<file path="config.mk">
export PLATFORM = ihp-sg13g2
export DESIGN_NAME = usb_output
export DESIGN_NICKNAME = d
export VERILOG_FILES = /design/src/rtl/usb_output.sv
export SDC_FILE = /design/constraint.sdc
export NUM_CORES = 1
export LEC_CHECK = 0
export BUFFER_PORTS_ARGS = -buffer_cell sg13g2_buf_2
export CAP_MARGIN = 20
export CORE_MARGIN = 24
export CORE_UTILIZATION = 45
export CTS_CLUSTER_DIAMETER = 60
export DETAILED_ROUTE_END_ITERATION = 7
export RECOVER_POWER = 25
export SETUP_SLACK_MARGIN = 0.15
export SYNTH_ARGS = -nofsm -noshare
export SYNTH_HDL_FRONTEND = slang
export SYNTH_SLANG_ARGS = --single-unit
export TNS_END_PERCENT = 30
</file>
<file path="constraint.sdc">
create_clock -name clock -period 1.8 [get_ports clock]
set_input_delay 0.09 -clock clock [delete_from_list [all_inputs] [get_ports clock]]
set_output_delay 0.09 -clock clock [all_outputs]
set_load 0.05 [all_outputs]
</file>
<file path="src/rtl/usb_output.sv">
`default_nettype none
// ============================================================================
// Module   : usb_output
// Purpose  : Byte FIFO feeding the FT245 parallel write port (TXE#, WR),
//            with setup / strobe / recovery timing around each write.
// Option   : USB_TX_COUNT_EN adds the 16-bit bytes_sent counter port.
// Revision : 1.0  initial release
// ============================================================================
module usb_output #(
  parameter int DEPTH_LOG2     = 4,
  parameter int SETUP_CYCLES   = 1,
  parameter int WR_CYCLES      = 2,
  parameter int RECOVER_CYCLES = 4
) (
  input  logic       clock,
  input  logic       reset,
  input  logic [7:0] in,
  input  logic       newin,
  output logic       full,
  output logic       overflow,
  output logic       idle,
  output logic [7:0] data_out,
  output logic       data_oe,
  input  logic       txe,
  output logic       wr
`ifdef USB_TX_COUNT_EN
  ,
  output logic [15:0] bytes_sent
`endif
);

  localparam int                  DEPTH        = 2 ** DEPTH_LOG2;
  localparam logic [DEPTH_LOG2:0] COUNT_FULL   = {1'b1, {DEPTH_LOG2{1'b0}}};
  localparam logic [7:0]          SETUP_LOAD   = 8'(SETUP_CYCLES - 1);
  localparam logic [7:0]          WR_LOAD      = 8'(WR_CYCLES - 1);
  localparam logic [7:0]          RECOVER_LOAD = 8'(RECOVER_CYCLES - 1);

  typedef enum logic [1:0] {
    S_IDLE    = 2'd0,
    S_SETUP   = 2'd1,
    S_STROBE  = 2'd2,
    S_RECOVER = 2'd3
  } state_t;

  // TXE# comes straight from the FT245 pin, so it is double-registered
  logic txe_meta;
  logic txe_s;

  always_ff @(posedge clock) begin
    txe_meta <= txe;
    txe_s    <= txe_meta;
  end

  logic [7:0]            mem [DEPTH];
  logic [DEPTH_LOG2-1:0] wr_ptr;
  logic [DEPTH_LOG2-1:0] rd_ptr;
  logic [DEPTH_LOG2:0]   count;
  logic                  push;
  logic                  pop;

  assign full = (count == COUNT_FULL);
  assign push = newin & ~full;

  always_ff @(posedge clock) begin
    if (push) begin
      mem[wr_ptr] <= in;
    end
  end

  always_ff @(posedge clock) begin
    if (reset) begin
      wr_ptr   <= '0;
      rd_ptr   <= '0;
      count    <= '0;
      overflow <= 1'b0;
    end else begin
      if (push) begin
        wr_ptr <= wr_ptr + 1'b1;
      end
      if (pop) begin
        rd_ptr <= rd_ptr + 1'b1;
      end
      case ({push, pop})
        2'b10:   count <= count + 1'b1;
        2'b01:   count <= count - 1'b1;
        default: count <= count;
      endcase
      if (newin && full) begin
        overflow <= 1'b1;
      end
    end
  end

  state_t     state;
  state_t     state_nxt;
  logic [7:0] timer;
  logic [7:0] timer_nxt;
  logic       wr_nxt;
  logic       oe_nxt;
  logic [7:0] dout_nxt;

  always_ff @(posedge clock) begin
    if (reset) begin
      state    <= S_IDLE;
      timer    <= '0;
      wr       <= 1'b0;
      data_oe  <= 1'b0;
      data_out <= '0;
    end else begin
      state    <= state_nxt;
      timer    <= timer_nxt;
      wr       <= wr_nxt;
      data_oe  <= oe_nxt;
      data_out <= dout_nxt;
    end
  end

  always_comb begin
    state_nxt = state;
    timer_nxt = timer;
    wr_nxt    = wr;
    oe_nxt    = data_oe;
    dout_nxt  = data_out;
    pop       = 1'b0;
    case (state)
      S_IDLE: begin
        wr_nxt = 1'b0;
        oe_nxt = 1'b0;
        if ((count != '0) && !txe_s) begin
          dout_nxt  = mem[rd_ptr];
          oe_nxt    = 1'b1;
          timer_nxt = SETUP_LOAD;
          state_nxt = S_SETUP;
        end
      end
      S_SETUP: begin
        if (timer == 8'd0) begin
          wr_nxt    = 1'b1;
          timer_nxt = WR_LOAD;
          state_nxt = S_STROBE;
        end else begin
          timer_nxt = timer - 8'd1;
        end
      end
      S_STROBE: begin
        // TXE# is not consulted here: once WR is up the write always completes
        if (timer == 8'd0) begin
          wr_nxt    = 1'b0;
          pop       = 1'b1;
          timer_nxt = RECOVER_LOAD;
          state_nxt = S_RECOVER;
        end else begin
          timer_nxt = timer - 8'd1;
        end
      end
      S_RECOVER: begin
        // data_oe was still 1 on entry, giving one cycle of hold after WR falls
        oe_nxt = 1'b0;
        if (timer == 8'd0) begin
          state_nxt = S_IDLE;
        end else begin
          timer_nxt = timer - 8'd1;
        end
      end
      default: begin
        state_nxt = S_IDLE;
      end
    endcase
  end

  assign idle = (count == '0) && (state == S_IDLE);

`ifdef USB_TX_COUNT_EN
  always_ff @(posedge clock) begin
    if (reset) begin
      bytes_sent <= '0;
    end else if (pop) begin
      bytes_sent <= bytes_sent + 16'd1;
    end
  end
`endif

endmodule
`default_nettype wire

</file>
<file path="ihp-sg13g2_excerpts/config.mk">
# Some lines of ihp-sg13g2/config.mk
# The design's config.mk overrides what is set with ?=.
export DONT_USE_CELLS += \
sg13g2_lgcp_1 \
sg13g2_sighold \
sg13g2_slgcp_1 \
sg13g2_dfrbp_2
export MIN_ROUTING_LAYER    ?= Metal2
export MAX_ROUTING_LAYER    ?= Metal5
</file>
<file path="ihp-sg13g2_excerpts/tech.lef">
# Some lines of ihp-sg13g2/lef/sg13g2_tech.lef
LAYER Metal1
  TYPE ROUTING ;
  DIRECTION HORIZONTAL ;
  PITCH 0.42 ;
  WIDTH 0.16 ;
END Metal1
LAYER Metal2
  TYPE ROUTING ;
  DIRECTION VERTICAL ;
  PITCH 0.48 ;
  WIDTH 0.20 ;
END Metal2
LAYER Metal3
  TYPE ROUTING ;
  DIRECTION HORIZONTAL ;
  PITCH 0.42 ;
  WIDTH 0.20 ;
END Metal3
LAYER Metal4
  TYPE ROUTING ;
  DIRECTION VERTICAL ;
  PITCH 0.48 ;
  WIDTH 0.20 ;
END Metal4
LAYER Metal5
  TYPE ROUTING ;
  DIRECTION HORIZONTAL ;
  PITCH 0.42 ;
  WIDTH 0.20 ;
END Metal5
# Some lines of ihp-sg13g2/lef/sg13g2_stdcell.lef
SITE CoreSite
  CLASS CORE ;
  SIZE 0.48 BY 3.78 ;
END CoreSite
</file>
<file path="ihp-sg13g2_excerpts/setRC.tcl">
# Some lines of ihp-sg13g2/setRC.tcl
# Resistance in kohm and capacitance in pF, per um of wire. Final timing uses extracted values instead.
set_layer_rc -layer Metal2 -resistance 2.53519E-03 -capacitance 1.69121E-04
set_layer_rc -layer Metal3 -resistance 1.54329E-03 -capacitance 1.82832E-04
set_layer_rc -layer Metal4 -resistance 6.31424E-04 -capacitance 1.66454E-04
set_layer_rc -layer Metal5 -resistance 6.84051E-04 -capacitance 8.57431E-05
set_wire_rc -signal -resistance 2.07259E-03 -capacitance 1.73072E-04
set_wire_rc -clock -resistance 2.48603E-03 -capacitance 1.44812E-04
</file>
<file path="ihp-sg13g2_excerpts/cells.lib">
/* Parts of the Liberty data used for synthesis and timing (excerpt, values as in the source).
   Cells: for some kinds of gate, the type with the most instances after synthesis of the first run.
   Some cells of the worst setup path after layout of the first run are included. Some of that
   path's arcs have their delay table, with only the index points near the path's slews and loads.
   Of an arc's conditions, only those that set its delay on the path are kept. Everything else is
   left out. */
/* ihp-sg13g2/lib/sg13g2_stdcell_typ_1p20V_25C.lib */
library (sg13g2_stdcell_typ_1p20V_25C) {
  delay_model : table_lookup;
  capacitive_load_unit (1,pf);
  leakage_power_unit : "1pW";
  time_unit : "1ns";
  voltage_unit : "1V";
  nom_temperature : 25;
  nom_voltage : 1.2;
  operating_conditions (sg13g2_stdcell_typ_1p20V_25C) {
    process : 1;
    temperature : 25;
    voltage : 1.2;
  }
  lu_table_template (TIMING_DELAY_7x7ds1) {
    variable_1 : input_net_transition;
    variable_2 : total_output_net_capacitance;
  }
  cell (sg13g2_buf_1) {
    area : 7.2576;
    cell_leakage_power : 110.317;
    pin (X) {
      direction : "output";
      function : "A";
    }
    pin (A) {
      direction : "input";
      capacitance : 0.00226339;
    }
  }
  cell (sg13g2_dfrbpq_1) {
    area : 48.9888;
    cell_leakage_power : 510.516;
    pin (Q) {
      direction : "output";
      function : "IQ";
      timing () {
        related_pin : "CLK";
        timing_sense : non_unate;
        timing_type : rising_edge;
        cell_fall (TIMING_DELAY_7x7ds1) {
          index_1 ("0.0186, 0.0966");
          index_2 ("0.0234, 0.039, 0.0648");
          values ( \
            "0.209118, 0.243731, 0.300859", \
            "0.246853, 0.281603, 0.338701" \
          );
        }
      }
    }
    pin (CLK) {
      direction : "input";
      capacitance : 0.00276968;
    }
    pin (D) {
      direction : "input";
      capacitance : 0.00141962;
    }
    pin (RESET_B) {
      direction : "input";
      capacitance : 0.00508666;
    }
    ff (IQ,IQN) {
      clear : "RESET_B'";
      clocked_on : "CLK";
      next_state : "D";
    }
  }
  cell (sg13g2_mux2_1) {
    area : 18.144;
    cell_leakage_power : 246.339;
    pin (X) {
      direction : "output";
      function : "(!S*A0)+(S*A1)";
      timing () {
        related_pin : "S";
        timing_sense : negative_unate;
        timing_type : combinational;
        when : "(A0 * !A1)";
        cell_fall (TIMING_DELAY_7x7ds1) {
          index_1 ("0.174, 0.3294, 0.6408");
          index_2 ("0.001, 0.0234");
          values ( \
            "0.193266, 0.259153", \
            "0.223782, 0.289763", \
            "0.268417, 0.334422" \
          );
        }
      }
    }
    pin (A0) {
      direction : "input";
      capacitance : 0.00278055;
    }
    pin (A1) {
      direction : "input";
      capacitance : 0.00288461;
    }
    pin (S) {
      direction : "input";
      capacitance : 0.00505031;
    }
  }
  cell (sg13g2_nand2_1) {
    area : 7.2576;
    pin (Y) {
      direction : "output";
      function : "!(A*B)";
      timing () {
        related_pin : "B";
        timing_sense : negative_unate;
        timing_type : combinational;
        cell_rise (TIMING_DELAY_7x7ds1) {
          index_1 ("0.0186, 0.0966, 0.174");
          index_2 ("0.039, 0.0648, 0.108");
          values ( \
            "0.133536, 0.204924, 0.324401", \
            "0.178013, 0.249646, 0.36911", \
            "0.217453, 0.29175, 0.411651" \
          );
        }
      }
    }
    pin (A) {
      direction : "input";
      capacitance : 0.00288593;
    }
    pin (B) {
      direction : "input";
      capacitance : 0.00297812;
    }
  }
  cell (sg13g2_nor3_2) {
    area : 16.3296;
    pin (Y) {
      direction : "output";
      function : "!(A+B+C)";
      timing () {
        related_pin : "C";
        timing_sense : negative_unate;
        timing_type : combinational;
        cell_fall (TIMING_DELAY_7x7ds1) {
          index_1 ("0.174, 0.3294");
          index_2 ("0.001, 0.0468");
          values ( \
            "0.0543906, 0.156197", \
            "0.0677191, 0.208145" \
          );
        }
      }
    }
    pin (A) {
      direction : "input";
      capacitance : 0.00575969;
    }
    pin (B) {
      direction : "input";
      capacitance : 0.0057518;
    }
    pin (C) {
      direction : "input";
      capacitance : 0.00557185;
    }
  }
  cell (sg13g2_o21ai_1) {
    area : 9.072;
    pin (Y) {
      direction : "output";
      function : "!((A1+A2)*B1)";
      timing () {
        related_pin : "A2";
        timing_sense : negative_unate;
        timing_type : combinational;
        cell_rise (TIMING_DELAY_7x7ds1) {
          index_1 ("0.0186, 0.0966, 0.174");
          index_2 ("0.0234, 0.039, 0.0648");
          values ( \
            "0.216364, 0.323736, 0.501108", \
            "0.251992, 0.359716, 0.537206", \
            "0.286795, 0.394957, 0.572486" \
          );
        }
      }
    }
    pin (A1) {
      direction : "input";
      capacitance : 0.00337155;
    }
    pin (A2) {
      direction : "input";
      capacitance : 0.0033406;
    }
    pin (B1) {
      direction : "input";
      capacitance : 0.00320963;
    }
  }
  cell (sg13g2_or4_2) {
    area : 16.3296;
    pin (X) {
      direction : "output";
      function : "(A+B+C+D)";
      timing () {
        related_pin : "B";
        timing_sense : positive_unate;
        timing_type : combinational;
        cell_fall (TIMING_DELAY_7x7ds1) {
          index_1 ("0.0186, 0.0966");
          index_2 ("0.001, 0.0468");
          values ( \
            "0.226724, 0.332151", \
            "0.253257, 0.358617" \
          );
        }
      }
    }
    pin (A) {
      direction : "input";
      capacitance : 0.00256792;
    }
    pin (B) {
      direction : "input";
      capacitance : 0.00249513;
    }
    pin (C) {
      direction : "input";
      capacitance : 0.0024635;
    }
    pin (D) {
      direction : "input";
      capacitance : 0.00237806;
    }
  }
}
</file>
=== Cells and area after synthesis of the first run, for the excerpt's cell types ===
{| class="wikitable"
|+ Instances and area
! library cell !! count !! total area (sq um)
|-
| dfrbpq_1 || 164 || 8,034.2
|-
| mux2_1 || 126 || 2,286.1
|-
| buf_1 || 32 || 232.2
|-
| nand2_1 || 32 || 232.2
|-
| o21ai_1 || 11 || 99.8
|-
| nor3_2 || 2 || 32.7
|-
| or4_2 || 1 || 16.3
|-
| types not in the excerpt (26) || 207 || 3,349.3
|-
| all cells || 575 || 14,282.9
|}

=== Cell delays on the worst setup path of the routed design of the first run ===
With extracted wires. A load is pins plus wire; the timer also models wire resistance, so a delay can differ from the table's value at that load.

* Kind: register to register
* Clock arrival at the launching flip-flop: 0.3743 ns

{| class="wikitable"
|+ Arc by arc
! library cell !! pins !! edges !! input wire delay (ns) !! input slew (ns) !! fanout !! load capacitance (pF) !! cell delay (ns)
|-
| dfrbpq_1 || CLK->Q || rise->fall || 0.0000 || 0.0260 || 7 || 0.0295 || 0.2261
|-
| or4_2 || B->X || fall->fall || 0.0002 || 0.0960 || 4 || 0.0194 || 0.2952
|-
| o21ai_1 || A2->Y || fall->rise || 0.0002 || 0.0774 || 5 || 0.0302 || 0.2898
|-
| nor3_2 || C->Y || rise->fall || 0.0008 || 0.3208 || 4 || 0.0158 || 0.1116
|-
| nand2_1 || B->Y || fall->rise || 0.0002 || 0.0819 || 8 || 0.0837 || 0.2923
|-
| mux2_1 || S->X || rise->fall || 0.0022 || 0.3459 || 1 || 0.0039 || 0.2346
|}

* Arrival time: 1.8276 ns
* Required time: 2.0504 ns
* Slack: 0.2229 ns

==> metrics.md, run 1 <==
| Metric | Value |
|---|---|
| Status | `finished with violations` |
| Failing checks | `max-fanout violations` |
| Initial core utilization | `46.1%` |
| Post-Syn Area | `roughly 14000 sq um` |
| Part of the power in the clock network | `34.6%` |
| Area post-placement | `about 16000 sq um` |
| Initial antenna violation count | `0` |
| Number of synthesized register bits | `around 160` |
| Metal3 wire len | `11.0 mm` |
| Num rows | `46` |
| Final instance area | `17100 sq um` |
| Total gr overflow | `0` |
| Vias in the first global route | `5300` |
| Register area | `8030 sq um` |
| Total number of vias | `4886` |
| # IOs | `25` |
| Sequential power share | `52.9%` |
| Routed wire per std cell | `just under 30 um` |
| Pwr Density | `about 650 nW/um^2` |
| Metal2 Routed Length | `around 13 mm` |
| Syn Area/Cell | `roughly 25 sq um` |
| Pins over their fanout limit | `1` |
| Ant. Diodes | `0` |
| Synth area leader | `dfrbpq_1` |
| Area of the multi-input gates | `5500 sq um` |
| Routed wire length | `24.2 mm` |
| Hold WC Path Type | `input pin to flop` |
| Sw Pwr | `2.14 mW` |
| Rel. slew slack | `79.6%` |
| Worst-margin pin slew | `511 ps` |
| Setup crit end kind | `flop` |
| CTS tree | `built` |
| Layout filler cell count | `approximately 1600` |
| Clock sinks | `164` |
| NumNets Final | `831` |
| Antenna Nets Post-Route | `0` |
| Layout Area Growth over Synthesis | `20.0%` |
| Fin. Hold Viols | `0` |
| Min Hold Slack | `91.4 ps` |
| TritonCTS buffer count | `49` |
| Die ar. | `slightly above 50000 sq um` |
| Count of cell types in the netlist | `33` |
| Ratio of final minimum period to clock period | `87.6%` |
| Combinational Power Share | `12.5%` |
| First-pass GRT wire length | `37.4 mm` |
| CP startpoint | `count[1]` |
| Pin count of the biggest net entering global routing | `17` |
| Final Skew | `7.69 ps` |
| Syn Inst Count | `575` |
| F_max | `634 MHz` |
| DRT Pass-1 Iters | `4` |
| # setup viols final | `0` |
| CTS H-tree depth | `5` |
| Global Route Usage Sum | `6.45%` |
| Reg2Reg Launch Point | `count[1]` |
| GP Congestion | `0.493` |
| R2R depth | `5` |
| Port Buf Inserts | `24` |
| Yosys top cell area share | `56.3%` |
| P_int | `around 8.9 mW` |
| CTS clock-pin slew for the worst setup and hold paths | `30 ps` |
| Maximum vdd drop | `between 5000 and 6000 uV` |
| Static leakage | `roughly 1000 nW` |
| Metal4 wire length | `498 um` |
| Max FO, Critical Path | `8` |
| RSZ-0062 raised after global routing | `yes` |
| DR DRC count | `0` |
| Top cells by area, synth | `dfrbpq_1 (56%), mux2_1 (16%), mux4_1 (10%)` |
| Pins Over Slew Limit | `0` |
| CTS root buf | `buf_8` |
| Worst Setup Start Kind | `flop` |
| Part of the Yosys area used for sequential elements | `56.3%` |
| Die X | `about 230 um` |
| Ratio of cells with drive above 1 in the final layout | `10.1%` |
| Min Tclk post-route | `between 1500 and 2000 ps` |
| Hold Path Cell Cnt | `3` |
| Post-CTS setup buffer count | `0` |
| Die Span Y | `226 um` |
| Core area | `31000 sq um` |
| Worst Hold Launch | `in[3]` |
| Sw Share | `approximately a fifth` |
| Setup Crit Path Kind | `flop to flop` |
| Worst-Skew Late Latency | `between 300 and 400 ps` |
| Deepest clock path buffer count | `3` |
| WP data required | `2050 ps` |
| Number of max-cap violations | `0` |
| Crit path DAT | `1830 ps` |
| DP HPWL | `17.7 mm` |
| Tap Count | `0` |
| YS warnings | `1` |
| Post-DR vias/cell | `5.95` |
| Initial DRC Count | `221` |
| Setup TNS Final | `0 ps` |
==> registers in the layout (all words and copies together), names as in the netlist, 2 cells and up <==
signal / cells
timer: 8
count: 5
rd_ptr: 4
data_out: 8
mem: 128
state: 2
wr_ptr: 4
==> synthesized netlist by cell type (all sizes together) <==
cell type,n
a21o,1
a21oi,26
a221oi,3
a22oi,2
and2,2
and3,4
and4,3
buf,61
dfrbpq,164
inv,8
mux2,134
mux4,38
nand2,32
nand2b,6
nand3,7
nand4,8
nor2,25
nor2b,8
nor3,11
nor4,6
o21ai,11
or2,1
or3,1
or4,1
tiehi,1
xnor2,5
xor2,6
==> layout make-up <==
class,instances,area share (%)
Clock buffer,49,8.78
Inverter,8,0.254
Tie cell,164,6.95
Sequential cell,164,46.9
Timing Repair Buffer,91,4.91
Clock inverter,4,0.127
Multi-Input combinational cell,341,32.1
==> kinds of logic after synthesis <==
| group | after synthesis | share of synthesized area [%] |
|---|---|---|
| compound gates | 43 | 2.90 |
| xor+xnor | 11 | 1.12 |
| buf+inv | 69 | 5.12 |
| flops | 164 | 56.3 |
| mux | 172 | 27.3 |
| other cells | 1 | 0.0508 |
| simple gates | 115 | 7.30 |
==> routing by layer <==
layer,vias to the layer above,GRT usage (%),part of all wire (%)
Metal5,-,0,0
Metal4,0,0,2.1
Metal3,72,10.7,46
Metal2,2239,15.6,52
Metal1,2575,-,-
==> what timing repair did <==
action	4_1_cts	5_1_grt
endpoints found under the setup margin	0	31
hold buffers	9	0
resized for setup	0	0
hold endpoints to repair	22	0
==> final timing paths <==
kind / slack, ps / endpoint
worst max-delay path: 220 / mem[4][1]
worst max register to register: 220 / mem[4][1]
worst min-delay path: 90 / mem[8][3]
worst min register to register: 200 / txe_s
==> metrics by stage <==
stage / setup WS [ps] / util (%) / cells / total power [mW]
after floorplan: 512 / - / 738 / 6.97
after global placement: 268 / 50.1 / 759 / 7.25
after detailed placement: 215 / 50.1 / 759 / 7.29
after CTS: 190 / 55.5 / 821 / 11.2
after global routing: 94.5 / 55.3 / 821 / 11.5
final: 223 / 55.3 / 821 / 11.1
==> cells in the final DEF, fill, tap and decap left out, types with 3 or more instances in the layout <==
cell	count
a21oi_1	26
a221oi_1	3
and3_1	4
and4_1	3
buf_1	60
buf_16	16
buf_2	16
buf_4	3
buf_8	36
dfrbpq_1	164
dlygate4sd3_1	9
inv_1	12
mux2_1	126
mux2_2	8
mux4_1	38
nand2_1	32
nand2b_1	6
nand3_1	7
nand4_1	8
nor2_1	25
nor2b_1	8
nor3_1	9
nor4_1	5
o21ai_1	11
tiehi	164
xnor2_1	5
xor2_1	6
==> worst max-delay path, stage by stage, from the launching register on <==
cell      delay [ps]
dfrbpq_1         230
or4_2            300
o21ai_1          290
nor3_2           110
nand2_1          290
mux2_1           230
==> power by group through the flow <==
stage | combinational [mW] | clock [mW] | sequential [mW]
global route | 1.52 | 4.04 | 5.90
finish | 1.39 | 3.84 | 5.86
floorplan | 1.09 | 0 | 5.88
CTS | 1.41 | 3.88 | 5.87
detailed placement | 1.39 | 0 | 5.91
global placement | 1.36 | 0 | 5.89
Note: power is estimated with default switching activity, not from simulation.
==> run 2, diff against run 1 <==
ABC_AREA = 1   (was default)
==> run 2 against run 1 <==
Against the previous run: the run still ends with max-fanout violations unresolved; clock power about the same; sequential power shrank 4.8%; clock-buffer cell count did not move; total power shrank 3.3%; first-iteration DRC count rose by 21%; sequential cell count is the same; combinational power is 7% lower; area after synthesis is 3.3% lower; fmax fell by 3.6%; critical endpoint is now mem[10][4]; highest routed layer unchanged.
==> metrics.md, run 2 <==
| Metric | Value |
|---|---|
| Pre-CTS WS | `131 ps` |
| Critical path's most frequent cell | `nand2_1` |
| Syn Inst Count | `860` |
| Rel. slew slack | `84.6%` |
| Deepest clock path buffer count | `3` |
| Worst Hold Launch | `in[3]` |
| DRT Pass-1 Iters | `4` |
| CP startpoint | `count[0]` |
| Final core utilization | `57.9%` |
| GP Congestion | `~0.46` |
| Ratio of cells with drive above 1 in the final layout | `7.12%` |
| Tap Count | `0` |
| Pwr Density | `621 nW/um^2` |
| # IOs | `25` |
| Pin count of the biggest net entering global routing | `17` |
| Initial DRC Count | `between 200 and 300` |
| Fin. Hold Viols | `0` |
| P_int | `8.50 mW` |
| Crit path DAT | `~1900 ps` |
| CTS tree | `built` |
| Part of the Yosys area used for sequential elements | `58.1%` |
| Sequential power share | `52.1%` |
| Sw Pwr | `2.21 mW` |
| CTS clock-pin slew for the worst setup and hold paths | `30 ps` |
| Syn Area/Cell | `16.1 sq um` |
| Die Span Y | `223 um` |
| Routed wire length | `roughly 27 mm` |
| Die ar. | `49800 sq um` |
| Number of max-cap violations | `0` |
| First-pass GRT wire length | `41.7 mm` |
| Number of synthesized register bits | `164` |
| Setup TNS Final | `0 ps` |
| Setup crit end kind | `flop` |
| Global Route Usage Sum | `7.15%` |
| Top_reg_cell synth | `dfrbpq_1` |
| # setup viols final | `0` |
| Final Skew | `around 7.9 ps` |
| Num rows | `45` |
| Maximum vdd drop | `16900 uV` |
| Worst-margin pin slew | `~390 ps` |
| DP HPWL | `approximately 20 mm` |
| Max FFs per register | `roughly 130` |
| Initial core utilization | `46.4%` |
| Max FO, Critical Path | `8` |
| Worst Setup Start Kind | `flop` |
| Total Power Consumption | `about 11 mW` |
| Pins over their fanout limit | `1` |
| Yosys top cell area share | `58.1%` |
| Antenna Nets Post-Route | `0` |
| Pins Over Slew Limit | `0` |
| Total number of vias | `6479` |
| Failing checks | `max-fanout violations` |
| CTS H-tree depth | `5` |
| Reg2Reg Launch Point | `count[0]` |
| Crit-path slowest cell | `nor3_1` |
| Clock sinks | `164` |
| Static leakage | `867 nW` |
| Port Buf Inserts | `24` |
| Part of the power in the clock network | `between 30% and 40%` |
| WP data required | `2030 ps` |
| Initial antenna violation count | `0` |
| Worst-Skew Late Latency | `370 ps` |
| Top cells by count, synth | `nand2_1 (165), dfrbpq_1 (164), o21ai_1 (143)` |
| YS warnings | `1` |
| Die X | `around 220 um` |
| Total gr overflow | `0` |
| CTS root buf | `buf_8` |
| Sw Share | `20.7%` |
| Top Registers | `mem x128, data_out x8, timer x8` |
| Top-count cell post-synth | `nand2_1` |
| Count of cell types in the netlist | `27` |
| Routed wire per std cell | `23.4 um` |
| DR DRC count | `0` |
| Reg2Reg Setup Slack | `roughly 160 ps` |
| Hold WC Path Type | `input pin to flop` |
| Ant. Diodes | `0` |
| F_max | `~610 MHz` |
| Slowest stage delay, CP | `350 ps` |
| Synth area leader | `dfrbpq_1` |
| NumNets Final | `1162` |
| Post-Syn Area | `approximately 14000 sq um` |
| Top cells by area, synth | `dfrbpq_1 (58%), o21ai_1 (9.4%), nand2_1 (8.7%)` |
| Layout Area Growth over Synthesis | `24.8%` |
| Combinational Power Share | `between 10% and 20%` |
| Setup Crit Path Kind | `flop to flop` |
| PnR worst setup slack | `165 ps` |
| Commonest non-fill, non-tap cells in the layout | `nand2_1 (166), dfrbpq_1 (164), tiehi (164)` |
| Ratio of final minimum period to clock period | `90.8%` |
| Status | `finished with violations` |
| Commonest non-fill, non-tap cell in the layout | `nand2_1` |
| TritonCTS buffer count | `just under 50` |
| Core area | `29800 sq um` |
| Post-DR vias/cell | `approximately 5.6` |
| RSZ-0062 raised after global routing | `yes` |
| Largest Register | `mem` |
| Cells along the critical path | `inv_1 > nand4_1 > nand2_1 > nor3_1 > nand2_1 > buf_1 > o21ai_1` |
| Min Tclk post-route | `around 1600 ps` |
| Vias in the first global route | `6490` |
## run 2: cell count changes in the layout (fill, tap and decap cells not counted), moves of 7 or more
cell,previous run,this run
nand2_1,32,166
o21ai_1,11,143
mux2_1,126,0
a21oi_1,26,81
inv_1,12,57
nand3_1,7,49
mux4_1,38,0
nor2_1,25,59
buf_1,60,92
nand2b_1,6,36
a221oi_1,3,14
mux2_2,8,0
a22oi_1,2,9
## run 2: worst max-delay path, delay by kind of cell, from the launching register on
family	cells	cell delay (ps)
simple gates	4	850
compound gates	1	130
flops	1	230
buf+inv	2	280
## run 2: cells by family after synthesis
kind of cell           Yosys count  share of synthesized area, %
XOR/XNOR                         2                         0.210
other                            1                        0.0525
buffers and inverters          105                          4.95
flip-flops                     164                          58.1
AND/OR/NAND/NOR                339                          19.6
AO/OA/AOI/OAI                  249                          17.1
## run 2: timing repair
action / CTS / global route
setup endpoints to repair: 4 / 59
gates resized for setup: 1 / 3
setup buffers: 0 / 1
pin swaps: 0 / 1
hold endpoints to repair: 17 / 0
hold buffers: 11 / 0
## run 2: final timing paths
check / depth (start not counted) / end
setup / recovery: 7 / mem[10][4]
hold / removal: 3 / mem[15][3]
hold reg to reg: 0 / txe_s
setup reg to reg: 7 / mem[10][4]
## run 2: area by class of cell
class,instances,area (sq um)
Timing Repair Buffer,128,1120
Fill cell,1667,12600
Sequential cell,164,8030
Inverter,53,288
Clock buffer,49,1500
Tie cell,164,1190
Clock inverter,4,21.8
Multi-Input combinational cell,590,5090
## run 2: power groups by stage
| stage | sequential (mW) | combinational, mW | clock [mW] |
|---|---|---|---|
| final | 5.58 | 1.29 | 3.85 |
| after global routing | 5.61 | 1.44 | 4.06 |
| after CTS | 5.58 | 1.31 | 3.89 |
| after detailed placement | 5.62 | 1.29 | 0 |
| after floorplan | 5.67 | 0.832 | 0 |
| after global placement | 5.62 | 1.28 | 0 |
## run 2: metal layers
metal	wire length (um)	part of all wire, %	track usage [%]	up-vias
Metal5	0	0	0	-
Metal4	759	2.8	0.0432	0
Metal3	12300	46	11.9	112
Metal2	13900	51	17.1	2936
Metal1	-	-	-	3431
## run 2: per-stage QoR
step           hold WS, ps  area, sq um  std cells
2_1_floorplan          122        15000       1023
3_3_place_gp           181        15500       1087
3_5_place_dp           182        15500       1087
4_1_cts               56.8        17300       1151
5_1_grt               74.0        17200       1152
6_report              72.6        17200       1152
